`src/rtl/ok2wbm_pkg.sv`:
```
// Shared definitions for the Opal Kelly pipe to Wishbone burst bridge.
//   - Wishbone cycle-type (CTI) and burst-type (BTE) encodings
//   - Bridge FSM state type
package ok2wbm_pkg;

  localparam logic [2:0] CTI_CLASSIC = 3'b000;
  localparam logic [2:0] CTI_CONST   = 3'b001;
  localparam logic [2:0] CTI_INCR    = 3'b010;
  localparam logic [2:0] CTI_EOB     = 3'b111;

  localparam logic [1:0] BTE_LINEAR  = 2'b00;

  typedef enum logic [1:0] {
    StIdle,
    StWaitWd,
    StActive
  } state_e;

endpackage

```
`src/rtl/ok2wbm_wr_fifo.sv`:
```
// Synchronous first-word-fall-through write-data FIFO.
//   clk_i, rst_i   : clock, synchronous active-high reset (empties the FIFO)
//   flush_i        : discard all contents; has priority over push/pop
//   push_i/data_i  : write request and data; dropped when full unless popping
//   pop_i          : remove head entry (ignored when empty)
//   data_o         : head entry, valid whenever empty_o is low
//   count_o        : number of stored entries
//   full_o/empty_o : occupancy flags
module ok2wbm_wr_fifo #(
  parameter int unsigned DW         = 16,
  parameter int unsigned FIFO_DEPTH = 16
) (
  input  logic                            clk_i,
  input  logic                            rst_i,
  input  logic                            flush_i,
  input  logic                            push_i,
  input  logic [DW-1:0]                   data_i,
  input  logic                            pop_i,
  output logic [DW-1:0]                   data_o,
  output logic [$clog2(FIFO_DEPTH):0]     count_o,
  output logic                            full_o,
  output logic                            empty_o
);

  localparam int unsigned PW = $clog2(FIFO_DEPTH);
  localparam int unsigned CW = PW + 1;

  logic [DW-1:0] mem_q [FIFO_DEPTH];
  logic [PW-1:0] wr_ptr_q, wr_ptr_d;
  logic [PW-1:0] rd_ptr_q, rd_ptr_d;
  logic [CW-1:0] count_q, count_d;
  logic          push_ok, pop_ok;

  assign full_o  = (count_q == CW'(FIFO_DEPTH));
  assign empty_o = (count_q == '0);
  assign count_o = count_q;
  assign data_o  = mem_q[rd_ptr_q];

  // A pop frees the slot in the same cycle, so a full FIFO still accepts a push then.
  assign pop_ok  = pop_i & ~empty_o;
  assign push_ok = push_i & (~full_o | pop_i);

  always_comb begin
    wr_ptr_d = wr_ptr_q;
    rd_ptr_d = rd_ptr_q;
    count_d  = count_q;
    if (flush_i) begin
      wr_ptr_d = '0;
      rd_ptr_d = '0;
      count_d  = '0;
    end else begin
      if (push_ok) wr_ptr_d = wr_ptr_q + PW'(1);
      if (pop_ok)  rd_ptr_d = rd_ptr_q + PW'(1);
      count_d = count_q + CW'(push_ok) - CW'(pop_ok);
    end
  end

  always_ff @(posedge clk_i) begin
    if (rst_i) begin
      wr_ptr_q <= '0;
      rd_ptr_q <= '0;
      count_q  <= '0;
    end else begin
      wr_ptr_q <= wr_ptr_d;
      rd_ptr_q <= rd_ptr_d;
      count_q  <= count_d;
    end
  end

  // Storage needs no reset; occupancy is tracked by the pointers.
  always_ff @(posedge clk_i) begin
    if (push_ok && !flush_i) mem_q[wr_ptr_q] <= data_i;
  end

endmodule

```
`src/rtl/ok2wbm_burst.sv`:
```
// Opal Kelly trigger/pipe to Wishbone B4 registered-feedback burst master.
//   cmd_*      : one-cycle command trigger with direction, address mode, start address, length
//   wr_*       : write-data pipe into the buffered write FIFO (wr_ready_o = not full)
//   rd_*       : read beat data with one-cycle strobe per acked beat
//   busy_o, done_o, err_o, timeout_o : transaction status
//   irq_o      : wb_int_i delayed one cycle
//   wb_*       : Wishbone master port (word addressed, linear bursts)
module ok2wbm_burst
  import ok2wbm_pkg::*;
#(
  parameter int unsigned DW         = 16,
  parameter int unsigned AW         = 16,
  parameter int unsigned LW         = 10,
  parameter int unsigned FIFO_DEPTH = 16,
  parameter int unsigned TO_CYCLES  = 1024
) (
  input  logic            wb_clk_i,
  input  logic            wb_rst_i,
  input  logic            cmd_valid_i,
  input  logic            cmd_write_i,
  input  logic            cmd_incr_i,
  input  logic [AW-1:0]   cmd_addr_i,
  input  logic [LW-1:0]   cmd_len_i,
  input  logic [DW-1:0]   wr_data_i,
  input  logic            wr_valid_i,
  output logic            wr_ready_o,
  output logic [DW-1:0]   rd_data_o,
  output logic            rd_valid_o,
  output logic            busy_o,
  output logic            done_o,
  output logic            err_o,
  output logic            timeout_o,
  output logic            irq_o,
  output logic            wb_cyc_o,
  output logic            wb_stb_o,
  output logic            wb_we_o,
  output logic [AW-1:0]   wb_adr_o,
  output logic [DW-1:0]   wb_dat_o,
  output logic [DW/8-1:0] wb_sel_o,
  output logic [2:0]      wb_cti_o,
  output logic [1:0]      wb_bte_o,
  input  logic [DW-1:0]   wb_dat_i,
  input  logic            wb_ack_i,
  input  logic            wb_err_i,
  input  logic            wb_int_i
);

  localparam int unsigned CW  = $clog2(FIFO_DEPTH) + 1;
  localparam int unsigned ToW = (TO_CYCLES > 1) ? $clog2(TO_CYCLES) : 1;
  localparam logic [ToW-1:0] ToLast = ToW'((TO_CYCLES == 0) ? 0 : TO_CYCLES - 1);

  state_e          state_q, state_d;
  logic [AW-1:0]   adr_q, adr_d;
  logic [LW-1:0]   rem_q, rem_d;
  logic            burst_q, burst_d;
  logic            we_q, we_d;
  logic            incr_q, incr_d;
  logic            cyc_q, cyc_d;
  logic            stb_q, stb_d;
  logic [ToW-1:0]  to_cnt_q, to_cnt_d;
  logic            timeout_q, timeout_d;
  logic            done_q, done_d;
  logic            err_q, err_d;
  logic            rd_valid_q, rd_valid_d;
  logic [DW-1:0]   rd_data_q, rd_data_d;
  logic            irq_q;

  logic            fifo_pop, fifo_flush, fifo_full, fifo_empty;
  logic [DW-1:0]   fifo_head;
  logic [CW-1:0]   fifo_count;
  logic            to_hit;

  ok2wbm_wr_fifo #(
    .DW         (DW),
    .FIFO_DEPTH (FIFO_DEPTH)
  ) u_wr_fifo (
    .clk_i   (wb_clk_i),
    .rst_i   (wb_rst_i),
    .flush_i (fifo_flush),
    .push_i  (wr_valid_i),
    .data_i  (wr_data_i),
    .pop_i   (fifo_pop),
    .data_o  (fifo_head),
    .count_o (fifo_count),
    .full_o  (fifo_full),
    .empty_o (fifo_empty)
  );

  // Last permitted stall cycle with no termination from the slave.
  assign to_hit = (TO_CYCLES != 0) && (state_q == StActive) && (to_cnt_q == ToLast) &&
                  !wb_ack_i && !wb_err_i;

  always_comb begin
    state_d    = state_q;
    adr_d      = adr_q;
    rem_d      = rem_q;
    burst_d    = burst_q;
    we_d       = we_q;
    incr_d     = incr_q;
    cyc_d      = cyc_q;
    stb_d      = stb_q;
    to_cnt_d   = '0;
    timeout_d  = timeout_q;
    done_d     = 1'b0;
    err_d      = 1'b0;
    rd_valid_d = 1'b0;
    rd_data_d  = rd_data_q;
    fifo_pop   = 1'b0;
    fifo_flush = 1'b0;

    unique case (state_q)
      StIdle: begin
        if (cmd_valid_i) begin
          adr_d     = cmd_addr_i;
          rem_d     = (cmd_len_i == '0) ? LW'(1) : cmd_len_i;
          burst_d   = (cmd_len_i > LW'(1));
          we_d      = cmd_write_i;
          incr_d    = cmd_incr_i;
          timeout_d = 1'b0;
          cyc_d     = 1'b1;
          if (cmd_write_i && fifo_empty) begin
            state_d = StWaitWd;
            stb_d   = 1'b0;
          end else begin
            state_d = StActive;
            stb_d   = 1'b1;
          end
        end
      end

      StWaitWd: begin
        if (!fifo_empty) begin
          state_d = StActive;
          stb_d   = 1'b1;
        end
      end

      StActive: begin
        if (wb_err_i || to_hit) begin
          // Error beats an ack in the same cycle; leftover write data is discarded.
          state_d    = StIdle;
          cyc_d      = 1'b0;
          stb_d      = 1'b0;
          we_d       = 1'b0;
          err_d      = 1'b1;
          fifo_flush = 1'b1;
          timeout_d  = timeout_q | to_hit;
        end else if (wb_ack_i) begin
          rem_d = rem_q - LW'(1);
          if (incr_q) adr_d = adr_q + AW'(1);
          if (we_q) begin
            fifo_pop = 1'b1;
          end else begin
            rd_valid_d = 1'b1;
            rd_data_d  = wb_dat_i;
          end
          if (rem_q == LW'(1)) begin
            state_d = StIdle;
            cyc_d   = 1'b0;
            stb_d   = 1'b0;
            we_d    = 1'b0;
            done_d  = 1'b1;
          end else if (we_q && (fifo_count == CW'(1)) && !wr_valid_i) begin
            // Popping the last word with nothing arriving: park with stb low.
            state_d = StWaitWd;
            stb_d   = 1'b0;
          end
        end else begin
          to_cnt_d = to_cnt_q + ToW'(1);
        end
      end

      default: state_d = StIdle;
    endcase
  end

  always_ff @(posedge wb_clk_i) begin
    if (wb_rst_i) begin
      state_q    <= StIdle;
      adr_q      <= '0;
      rem_q      <= '0;
      burst_q    <= 1'b0;
      we_q       <= 1'b0;
      incr_q     <= 1'b0;
      cyc_q      <= 1'b0;
      stb_q      <= 1'b0;
      to_cnt_q   <= '0;
      timeout_q  <= 1'b0;
      done_q     <= 1'b0;
      err_q      <= 1'b0;
      rd_valid_q <= 1'b0;
      rd_data_q  <= '0;
      irq_q      <= 1'b0;
    end else begin
      state_q    <= state_d;
      adr_q      <= adr_d;
      rem_q      <= rem_d;
      burst_q    <= burst_d;
      we_q       <= we_d;
      incr_q     <= incr_d;
      cyc_q      <= cyc_d;
      stb_q      <= stb_d;
      to_cnt_q   <= to_cnt_d;
      timeout_q  <= timeout_d;
      done_q     <= done_d;
      err_q      <= err_d;
      rd_valid_q <= rd_valid_d;
      rd_data_q  <= rd_data_d;
      irq_q      <= wb_int_i;
    end
  end

  always_comb begin
    wb_cti_o = CTI_CLASSIC;
    if (cyc_q && burst_q) begin
      if (rem_q == LW'(1)) wb_cti_o = CTI_EOB;
      else if (incr_q)     wb_cti_o = CTI_INCR;
      else                 wb_cti_o = CTI_CONST;
    end
  end

  assign wr_ready_o = ~fifo_full;
  assign rd_data_o  = rd_data_q;
  assign rd_valid_o = rd_valid_q;
  assign busy_o     = cyc_q;
  assign done_o     = done_q;
  assign err_o      = err_q;
  assign timeout_o  = timeout_q;
  assign irq_o      = irq_q;
  assign wb_cyc_o   = cyc_q;
  assign wb_stb_o   = stb_q;
  assign wb_we_o    = we_q;
  assign wb_adr_o   = adr_q;
  // Empty FIFO storage is uninitialised; present zeros instead.
  assign wb_dat_o   = fifo_empty ? '0 : fifo_head;
  assign wb_sel_o   = {(DW/8){cyc_q}};
  assign wb_bte_o   = BTE_LINEAR;

endmodule

```
`config.mk`:
```
export PLATFORM = asap7
export DESIGN_NAME = ok2wbm_burst
export DESIGN_NICKNAME = d
export VERILOG_FILES = /design/src/rtl/ok2wbm_pkg.sv /design/src/rtl/ok2wbm_wr_fifo.sv /design/src/rtl/ok2wbm_burst.sv
export SDC_FILE = /design/constraint.sdc
export NUM_CORES = 1
export LEC_CHECK = 0
export ABC_CLOCK_PERIOD_IN_PS = 380
export BUFFER_PORTS_ARGS = -buffer_cell BUFx4_ASAP7_75t_R
export CORE_UTILIZATION = 36
export CORNER = TC
export DETAILED_ROUTE_END_ITERATION = 10
export PLACE_DENSITY_LB_ADDON = 0.25
export SKIP_LAST_GASP = 1
export SYNTH_ARGS = -nofsm -noshare
export SYNTH_HDL_FRONTEND = slang
export SYNTH_SLANG_ARGS = --single-unit
```
`constraint.sdc`:
```
# times in ps, capacitances in fF
create_clock -name wb_clk_i -period 380 [get_ports wb_clk_i]
set_clock_uncertainty 5 [all_clocks]
set_input_delay 0 -clock wb_clk_i [delete_from_list [all_inputs] [get_ports wb_clk_i]]
set_output_delay 0 -clock wb_clk_i [all_outputs]
set_load 1 [all_outputs]
```
==> results of run 1 <==
[cell usage in the layout, fill, tap and decap left out, types with 21 or more instances in the layout]
| cell type | count |
|---|---|
| DFFHQNx1_ASAP7_75t_R | 335 |
| AND3x1_ASAP7_75t_R | 65 |
| AO21x1_ASAP7_75t_R | 56 |
| BUFx4_ASAP7_75t_R | 129 |
| BUFx3_ASAP7_75t_R | 45 |
| INVx1_ASAP7_75t_R | 197 |
| OA21x2_ASAP7_75t_R | 283 |
| BUFx2_ASAP7_75t_R | 255 |
| OR3x1_ASAP7_75t_R | 86 |
| BUFx16f_ASAP7_75t_R | 23 |
| OA211x2_ASAP7_75t_R | 155 |
| AND2x2_ASAP7_75t_R | 21 |
| NAND2x1_ASAP7_75t_R | 410 |
| NOR2x1_ASAP7_75t_R | 21 |
[cell families (layout without fill, tap and decap cells)]
logic type / after synthesis / in the layout / share of synthesized area [%]
DFF: 337 / 337 / 40.67
and+or+nand+nor: 647 / 647 / 23.66
adders and majority gates: 1 / 1 / 0.08447
other: 1 / 2 / 0.01810
xor gates and xnor gates: 8 / 8 / 0.5310
buffers and inverters: 360 / 700 / 9.002
AOI/OAI and AO/OA: 567 / 567 / 26.04
[power breakdown]
| group | switching [W] | internal [W] | total, W |
|---|---|---|---|
| clock network | 0.000386 | 0.000434 | 0.000820 |
| registers | 0.000164 | 0.00137 | 0.00154 |
| logic | 0.000463 | 0.000698 | 0.00116 |
| total | 0.00101 | 0.00251 | 0.00352 |
[tightest hold or removal path, delay by kind of cell]
kind	cells	cell delay, ps
buffers and inverters	3	71
AND/OR/NAND/NOR	2	42
[through the flow]
stage	cell area (µm²)	hold WS (ps)	instances
2_1_floorplan	242.0	1.046	1922
3_3_place_gp	256.5	25.78	2195
3_5_place_dp	256.5	25.81	2195
4_1_cts	286.1	0.3091	2493
5_1_grt	287.0	2.499	2500
6_report	287.0	5.013	2500
[how the worst min path moves through the flow]
stage,to,depth (start not counted),start,slack (ps)
final,done_o,5,wb_ack_i,5
after global routing,done_o,5,wb_ack_i,2
after CTS,done_o,5,wb_ack_i,0.3
after detailed placement,irq_o,2,wb_int_i,26
after global placement,irq_o,2,wb_int_i,26
after floorplan,irq_o,1,wb_int_i,1
[routing by layer]
| layer | wire length, µm | global-route usage (%) | up-vias |
|---|---|---|---|
| M6 | 1 | 0 | 0 |
| M2 | 2396 | 21.21 | 9950 |
| M1 | - | - | 7064 |
| M5 | 120 | 1.212 | 2 |
| M7 | 0 | 0 | - |
| M3 | 2583 | 16.81 | 872 |
| M4 | 475 | 2.026 | 119 |
[flip-flops by register name, summed over array words and instances (netlist names), named ones only]
name,flops
burst_q,1
busy_o,1
done_o,1
err_o,1
incr_q,1
irq_o,1
rd_data_o,16
rd_valid_o,1
rem_q,10
state_q,2
timeout_o,1
to_cnt_q,10
u_wr_fifo.count_o,5
u_wr_fifo.mem_q,256
u_wr_fifo.rd_ptr_q,4
u_wr_fifo.wr_ptr_q,4
wb_adr_o,16
wb_stb_o,1
wb_we_o,1
[repair_timing]
action | in CTS | in global routing
endpoints found under the hold margin | 325 | 0
hold buffers | 253 | 0
pin swaps | 6 | 4
endpoints found under the setup margin | 16 | 22
resized for setup | 33 | 0
cloned | 7 | 2
setup buffers | 2 | 5
[layout make-up]
cell class	count	share of cell area (%)
inverter	201	3.114
sequential	337	34.26
timing repair buffer	463	14.87
tie	2	0.03048
clock buffer	29	2.693
tap	238	2.418
multi-input combinational	1223	42.40
clock inverter	7	0.2083
==> qor_table.md, run 1 <==
| Stage | Metric | Reported |
|:---|:---|:---|
| routing | Antenna Violating Nets Remaining | 0 |
| timing | Slew at the pin with the worst max-slew slack | 171.2 ps |
| routing | First DRT Iteration DRCs | 439 |
| clock tree | Clock-pin slew reported for the worst setup and hold paths after clock tree synthesis | 17 ps |
| routing | DRC violations left | 0 |
| worst hold path | Path type of the worst min-delay path | primary input to flip-flop |
| critical path | Crit path depth | 6 |
| final layout | Combined area of the multi-input logic cells | 121.7 µm² |
| critical path | Number of cells on the worst reg-to-reg path | 8 |
| final layout | Number of nets in the final layout | 2316 |
| clock tree | Longest Clk Path Bufs | 3 |
| critical path | Arrival time of data at the critical path endpoint | 402 ps |
| routing | Average routed wire per standard cell | 2.231 µm |
| clock tree | Total clock buffers created by CTS | 20 |
| synth | Post-synthesis instance area | 241.6 µm² |
| grt | Number of global-route vias before repair | 16.59k |
| critical path | Library cell contributing the largest single delay on the critical path | DFFHQNx2_ASAP7_75t_R |
| synth | Synth area leader | DFFHQNx1_ASAP7_75t_R |
| flow run | Max-cap violations | 0 |
| power | Pwr dens | 12270 mW/mm² |
| placement | Half-perimeter wire length after placement | 3.383 mm |
| clock tree | Clock Sinks | 337 |
| timing | Worst relative slew slack | 46.51% |
| floorplan | Starting density of the core | 36.42% |
| final layout | Share of cells above drive strength 1 | 44.47% |
| critical path | Delay contributed by the slowest stage of the critical path | 71 ps |
| floorplan | Core region area | 663.5 µm² |
| synth | Most frequent cell after synthesis | NAND2x1_ASAP7_75t_R |
| synth | Most common flop cell mapped by yosys | DFFHQNx1_ASAP7_75t_R |
| power | Pwr Total | 0.003520 W |
| critical path | Number of buffer and inverter instances along the worst setup path | 2 |
| final layout | Sequential cell area | 98.31 µm² |
| routing | Routed vias | 18.01k |
| critical path | Critical Path End Type | output port |
| critical path | Worst r2r src | to_cnt_q[1] |
| routing | Via density per instance | 7.203 |
| critical path | Crit start category | flip-flop |
| timing | Max Fclk | 2456 MHz |
| timing | RSZ-0062 raised after global routing | yes |
| routing | Total length of routed wires | 5.577 mm |
| floorplan | Top Ports | 132 |
| grt | Total grt overflow | 0 |
| placement | Port Buf Inserts | 129 |
| synth | Synthesized instance count | 1921 |
| critical path | Critical Path End | wb_dat_o[8] |
| final layout | Number of diodes | 0 |
| synth | Synth unique cells | 33 |
| timing | Max-slew violations | 0 |
| timing | Period utilisation layout | 107.2% |
| synth | Count of state elements after synthesis | 337 |
| power | VDD IR-drop max | 0.004911 V |
| timing | Min setup slack post-route | -27.21 ps |
| critical path | Worst reg2reg path endpoint | u_wr_fifo.mem_q[14][11] |
| synth | Synth top area cells | DFFHQNx1_ASAP7_75t_R, NAND2x1_ASAP7_75t_R, OA21x2_ASAP7_75t_R |
| timing | Setup violators final | 16 |
| timing | Final period demand of the worst path | 407.2 ps |
| grt | Global-route usage over all layers | 8.477% |
| synth | YS warnings | 1 |
| synth | Most used standard cells in the synthesized netlist | NAND2x1_ASAP7_75t_R, DFFHQNx1_ASAP7_75t_R, OA21x2_ASAP7_75t_R |
| timing | Final TNS setup | -230.0 ps |
| run status | Violated checks | negative setup slack |
| critical path | Worst-path cell chain | BUFx10 -> OA211x2 -> OR3x1 -> AND3x1 -> OA21x2 -> BUFx4 |
| clock tree | Clock latency on the worst-skew pair | 91 ps |
| critical path | Category of the most critical setup path | flip-flop to output port |
| power | Static Leak | 280.3 nW |
| final layout | Area overhead of the layout relative to synthesis | 18.76% |
| placement | RePlAce Congestion | 0.5691 |
| clock tree | Clock root buffer master | BUFx8_ASAP7_75t_R |
| placement | Pre-CTS worst setup slack | 9.638 ps |
| synth | Mapped Avg Cell Area | 0.1258 µm² |
| floorplan | Die extent in y | 27.91 µm |
| floorplan | Die span in x | 27.91 µm |
| timing | Count of final hold-check violations | 0 |
| floorplan | Die ar. | 778.9 µm² |
| final layout | Number of fill cells | 3267 |
| grt | Global-route wire length before repair | 8.571 mm |
| synth | Share of synthesized flip-flops with an asynchronous set or reset | 0% |
| final layout | Final core utilization | 43.26% |
| critical path | Required time of the worst setup path | 375 ps |
| synth | Yosys top cell area share | 40.67% |
| critical path | Largest fanout on the critical path | 64 |
| synth | Post-synthesis sequential area ratio | 40.67% |
| clock tree | CTS tree | done |
| clock tree | Count of H-tree levels built during CTS | 1 |
| critical path | Setup slack, reg-to-reg | 10 ps |
| floorplan | Std-Cell Rows | 95 |
| routing | First-pass iteration count of the detailed router | 4 |
| run status | Result of the run | finished, violations left |
| critical path | Largest delay contributor family on the critical path | compound AO/OA/AOI/OAI gates |
| grt | Maximum number of pins on one net before global-route repair | 65 |
(Power assumes the default switching activity.)
==> run 2: changes to the inputs <==
Settings changed: ABC_AREA set to 1.
==> qor_table.md, run 2 <==
| Stage | Metric | Reported | Change |
|:---|:---|:---|:---|
| run status | Result of the run | finished, violations left |  |
| run status | Violated checks | negative setup slack |  |
| clock tree | Longest Clk Path Bufs | 3 | unchanged |
| critical path | Crit start category | flip-flop |  |
| final layout | Largest Register | u_wr_fifo.mem_q |  |
| critical path | Delay contributed by the slowest stage of the critical path | 69 ps | -2 ps |
| routing | First DRT Iteration DRCs | 294 | -33% |
| placement | Instance count after placement with tap cells included | 2141 | -2.5% |
| final layout | Largest register FFs | 256 | unchanged |
| final layout | Final core utilization | 43.91% | +0.65 points |
| critical path | Library cell contributing the largest single delay on the critical path | DFFHQNx3_ASAP7_75t_R |  |
| clock tree | Clock root buffer master | BUFx8_ASAP7_75t_R |  |
| synth | Share of synthesized flip-flops with an asynchronous set or reset | 0% | unchanged |
| placement | Port Buf Inserts | 129 | unchanged |
| power | Pwr Total | 0.003409 W | -3.2% |
| synth | Yosys top cell area share | 40.72% | +0.049 points |
| critical path | Largest fanout on the critical path | 10 | -84% |
| synth | Most common flop cell mapped by yosys | DFFHQNx1_ASAP7_75t_R |  |
| placement | Post-Place Cell Area | 259.9 µm² | +1.3% |
| power | Part of the power in combinational logic | 31.9% | -1.1 points |
| floorplan | Core region area | 663.5 µm² | unchanged |
| critical path | Worst r2r src | to_cnt_q[1] |  |
| final layout | Most common library cell in the layout ignoring fill and taps | DFFHQNx1_ASAP7_75t_R |  |
| routing | Average routed wire per standard cell | 2.409 µm | +8.0% |
| power | Sequential share of power | 45.0% | +1.3 points |
| timing | Setup violators final | 16 | unchanged |
| final layout | Share of cells above drive strength 1 | 36.24% | -8.2 points |
| power | Internal power contribution | 0.002359 W | -5.9% |
| synth | YS warnings | 1 | unchanged |
| critical path | Required time of the worst setup path | 375 ps | about the same |
| synth | Synth unique cells | 37 | +12% |
| clock tree | Count of H-tree levels built during CTS | 1 | unchanged |
| placement | RePlAce Congestion | 0.5515 | -3.1% |
| synth | Synth area leader | DFFHQNx1_ASAP7_75t_R |  |
| floorplan | Die extent in y | 27.89 µm | about the same |
| flow run | Max-cap violations | 0 | unchanged |
| synth | Most used standard cells in the synthesized netlist | DFFHQNx1_ASAP7_75t_R, AO21x1_ASAP7_75t_R, NAND2x1_ASAP7_75t_R |  |
| critical path | Critical Path End Type | output port |  |
| clock tree | Clock latency on the worst-skew pair | 92 ps | about the same |
| grt | Total grt overflow | 0 | unchanged |
| critical path | Category of the most critical setup path | flip-flop to output port |  |
| timing | Final TNS setup | -132.3 ps | +97.66 ps |
| timing | RSZ-0062 raised after global routing | yes |  |
| synth | Synthesized instance count | 1845 | -4.0% |
| routing | Total length of routed wires | 5.844 mm | +4.8% |
| power | Share of total power in the clock network | 23.1% | -0.2 points |
| routing | Routed vias | 17.39k | -3.4% |
| critical path | Worst-path cell chain | BUFx12f -> INVx11 -> BUFx6f -> OA21x2 -> OA21x2 -> OR3x1 -> AO21x1 -> AOI21x1 -> BUFx4f |  |
| floorplan | Top Ports | 132 | unchanged |
| synth | Post-synthesis instance area | 241.4 µm² | -0.12% |
| grt | Maximum number of pins on one net before global-route repair | 51 | -22% |
| power | Pwr dens | 11700 mW/mm² | -4.6% |
| routing | DRC violations left | 0 | unchanged |
| routing | Antenna Violating Nets Remaining | 0 | unchanged |
| worst hold path | Critical hold path startpoint | cmd_addr_i[15] |  |
| grt | Global-route usage over all layers | 8.887% | +0.41 points |
| floorplan | Starting density of the core | 36.38% | -0.044 points |
| final layout | Number of nets in the final layout | 2244 | -3.1% |
| timing | Min setup slack post-route | -13.22 ps | +14.00 ps |
| routing | First-pass iteration count of the detailed router | 3 | -1 |
| critical path | Setup slack, reg-to-reg | 0.02 ps | -10 ps |
| timing | Max Fclk | 2543 MHz | +3.6% |
| worst hold path | Path type of the worst min-delay path | primary input to flip-flop |  |
| power | VDD IR-drop max | 0.004284 V | -13% |
| routing | Via density per instance | 7.167 | -0.50% |
| critical path | Worst reg2reg path endpoint | u_wr_fifo.count_o[4] |  |
| clock tree | Clock-pin slew reported for the worst setup and hold paths after clock tree synthesis | 17 ps | about the same |
| power | Net switching fraction of the power | 30.78% | +2.0 points |
| final layout | Final Cell Area | 291.3 µm² | +1.5% |
| grt | Global-route wire length before repair | 8.751 mm | +2.1% |
| critical path | Cell repeated most along the worst path | OA21x2_ASAP7_75t_R |  |
| power | Static Leak | 309.7 nW | +11% |
| timing | Period utilisation layout | 103.5% | -3.7 points |
| critical path | Number of buffer and inverter instances along the worst setup path | 4 | +2 |
| synth | Mapped Avg Cell Area | 0.1308 µm² | +4.0% |
| timing | Count of final hold-check violations | 0 | unchanged |
| timing | Max-slew violations | 0 | unchanged |
| critical path | Number of cells on the worst reg-to-reg path | 15 | +7 |
| worst hold path | Hold endpoint | wb_adr_o[15] |  |
| clock tree | Clock Sinks | 337 | unchanged |
| worst hold path | Number of cells on the worst hold path | 8 | +3 |
| placement | Half-perimeter wire length after placement | 3.702 mm | +9.4% |
| critical path | Arrival time of data at the critical path endpoint | 388 ps | -14 ps |
| timing | Final period demand of the worst path | 393.2 ps | -14.00 ps |
| synth | Synth top area cells | DFFHQNx1_ASAP7_75t_R, AO21x1_ASAP7_75t_R, OAI21x1_ASAP7_75t_R |  |
| power | Net switching power | 0.001049 W | +3.6% |
| synth | Count of state elements after synthesis | 337 | unchanged |
| clock tree | CTS tree | done |  |
| timing | Slew at the pin with the worst max-slew slack | 136.7 ps | -34.49 ps |
| timing | Worst relative slew slack | 57.29% | +11 points |
| floorplan | Die ar. | 778.0 µm² | -0.11% |
| floorplan | Std-Cell Rows | 95 | unchanged |
| final layout | Final standard cell count with taps included and fillers excluded | 2426 | -3.0% |
| clock tree | Total clock buffers created by CTS | 20 | unchanged |
| final layout | Number of diodes | 0 | unchanged |
| grt | Number of global-route vias before repair | 16.10k | -2.9% |
| synth | Most frequent cell after synthesis | DFFHQNx1_ASAP7_75t_R |  |
| critical path | Largest delay contributor family on the critical path | compound AO/OA/AOI/OAI gates |  |
| synth | Post-synthesis sequential area ratio | 40.72% | +0.049 points |
| final layout | Area overhead of the layout relative to synthesis | 20.70% |  |
| final layout | Commonest non-fill, non-tap cells in the layout | DFFHQNx1_ASAP7_75t_R, AO21x1_ASAP7_75t_R, BUFx2_ASAP7_75t_R |  |
| floorplan | Die span in x | 27.89 µm | about the same |
[run 2: repair_timing]
action,in CTS,in global routing
setup buffers,8,18
endpoints found under the setup margin,17,234
hold buffers,205,1
pin swaps,14,17
endpoints found under the hold margin,320,1
cloned,13,6
resized for setup,53,26
[run 2: cells by family after synthesis]
kind of cell	synth area share, %
AO/OA/AOI/OAI	31.59
AND/OR/NAND/NOR	18.96
flip-flops	40.72
buffers and inverters	7.962
XOR/XNOR	0.6645
adder cells (fa/ha/maj)	0.08457
other	0.01812
[run 2: layout make-up]
cell class	count	area, µm²
Sequential cell	337	98.33
Clock buffer	33	7.655
Timing Repair inverter	2	0.1750
Fill cell	3335	372.2
Tie cell	2	0.08748
Tap cell	238	6.940
Inverter	111	5.132
Multi-Input combinational cell	1233	127.1
Timing Repair Buffer	469	45.58
Clock inverter	1	0.3499
[run 2: power by group through the flow]
stage / clock (W) / combinational, W / sequential [W]
after floorplan: 0 / 0.000781 / 0.00156
after CTS: 0.000795 / 0.00108 / 0.00154
after global placement: 0 / 0.00100 / 0.00157
after detailed placement: 0 / 0.00101 / 0.00157
final: 0.000786 / 0.00109 / 0.00154
after global routing: 0.000825 / 0.00114 / 0.00155
[run 2: worst register-to-register path, delay by kind of cell, from the launching register on]
kind	cells	stage delay, ps
buffers and inverters	2	32
AOI/OAI and AO/OA	3	75
adders and majority gates	1	26
xor gates and xnor gates	1	28
DFF	1	55
and+or+nand+nor	8	144
[run 2: metrics by stage]
| stage | setup slack [ps] | hold WS [ps] |
|---|---|---|
| finish | -13.22 | 3.303 |
| global route | -24.14 | 0.4528 |
| CTS | -11.74 | 0.1324 |
| detailed placement | -1.463 | 26.82 |
| global placement | 2.696 | 26.87 |
| floorplan | -53.19 | 1.754 |
[run 2: how the worst max path moves through the flow]
stage / from / endpoint / slack (ps) / cells after the start
6_report: flip-flop / wb_dat_o[2] / -13 / 9
5_1_grt: flip-flop / wb_dat_o[10] / -24 / 9
4_1_cts: flip-flop / wb_dat_o[10] / -12 / 9
3_5_place_dp: to_cnt_q[0] / u_wr_fifo.count_o[4] / -1 / 15
3_3_place_gp: to_cnt_q[0] / u_wr_fifo.count_o[4] / 3 / 15
2_1_floorplan: state_q[0] / u_wr_fifo.count_o[4] / -53 / 16
[run 2: per-layer routing]
metal / wire [µm] / part of all wire (%) / global-route usage [%] / vias to the layer above
M1: - / - / - / 6792
M3: 3029 / 52 / 19.60 / 698
M6: 1 / 0.017 / 0 / 0
M7: 0 / 0 / 0 / -
M4: 385 / 6.6 / 1.407 / 149
M2: 2265 / 39 / 20.21 / 9746
M5: 162 / 2.8 / 1.596 / 2
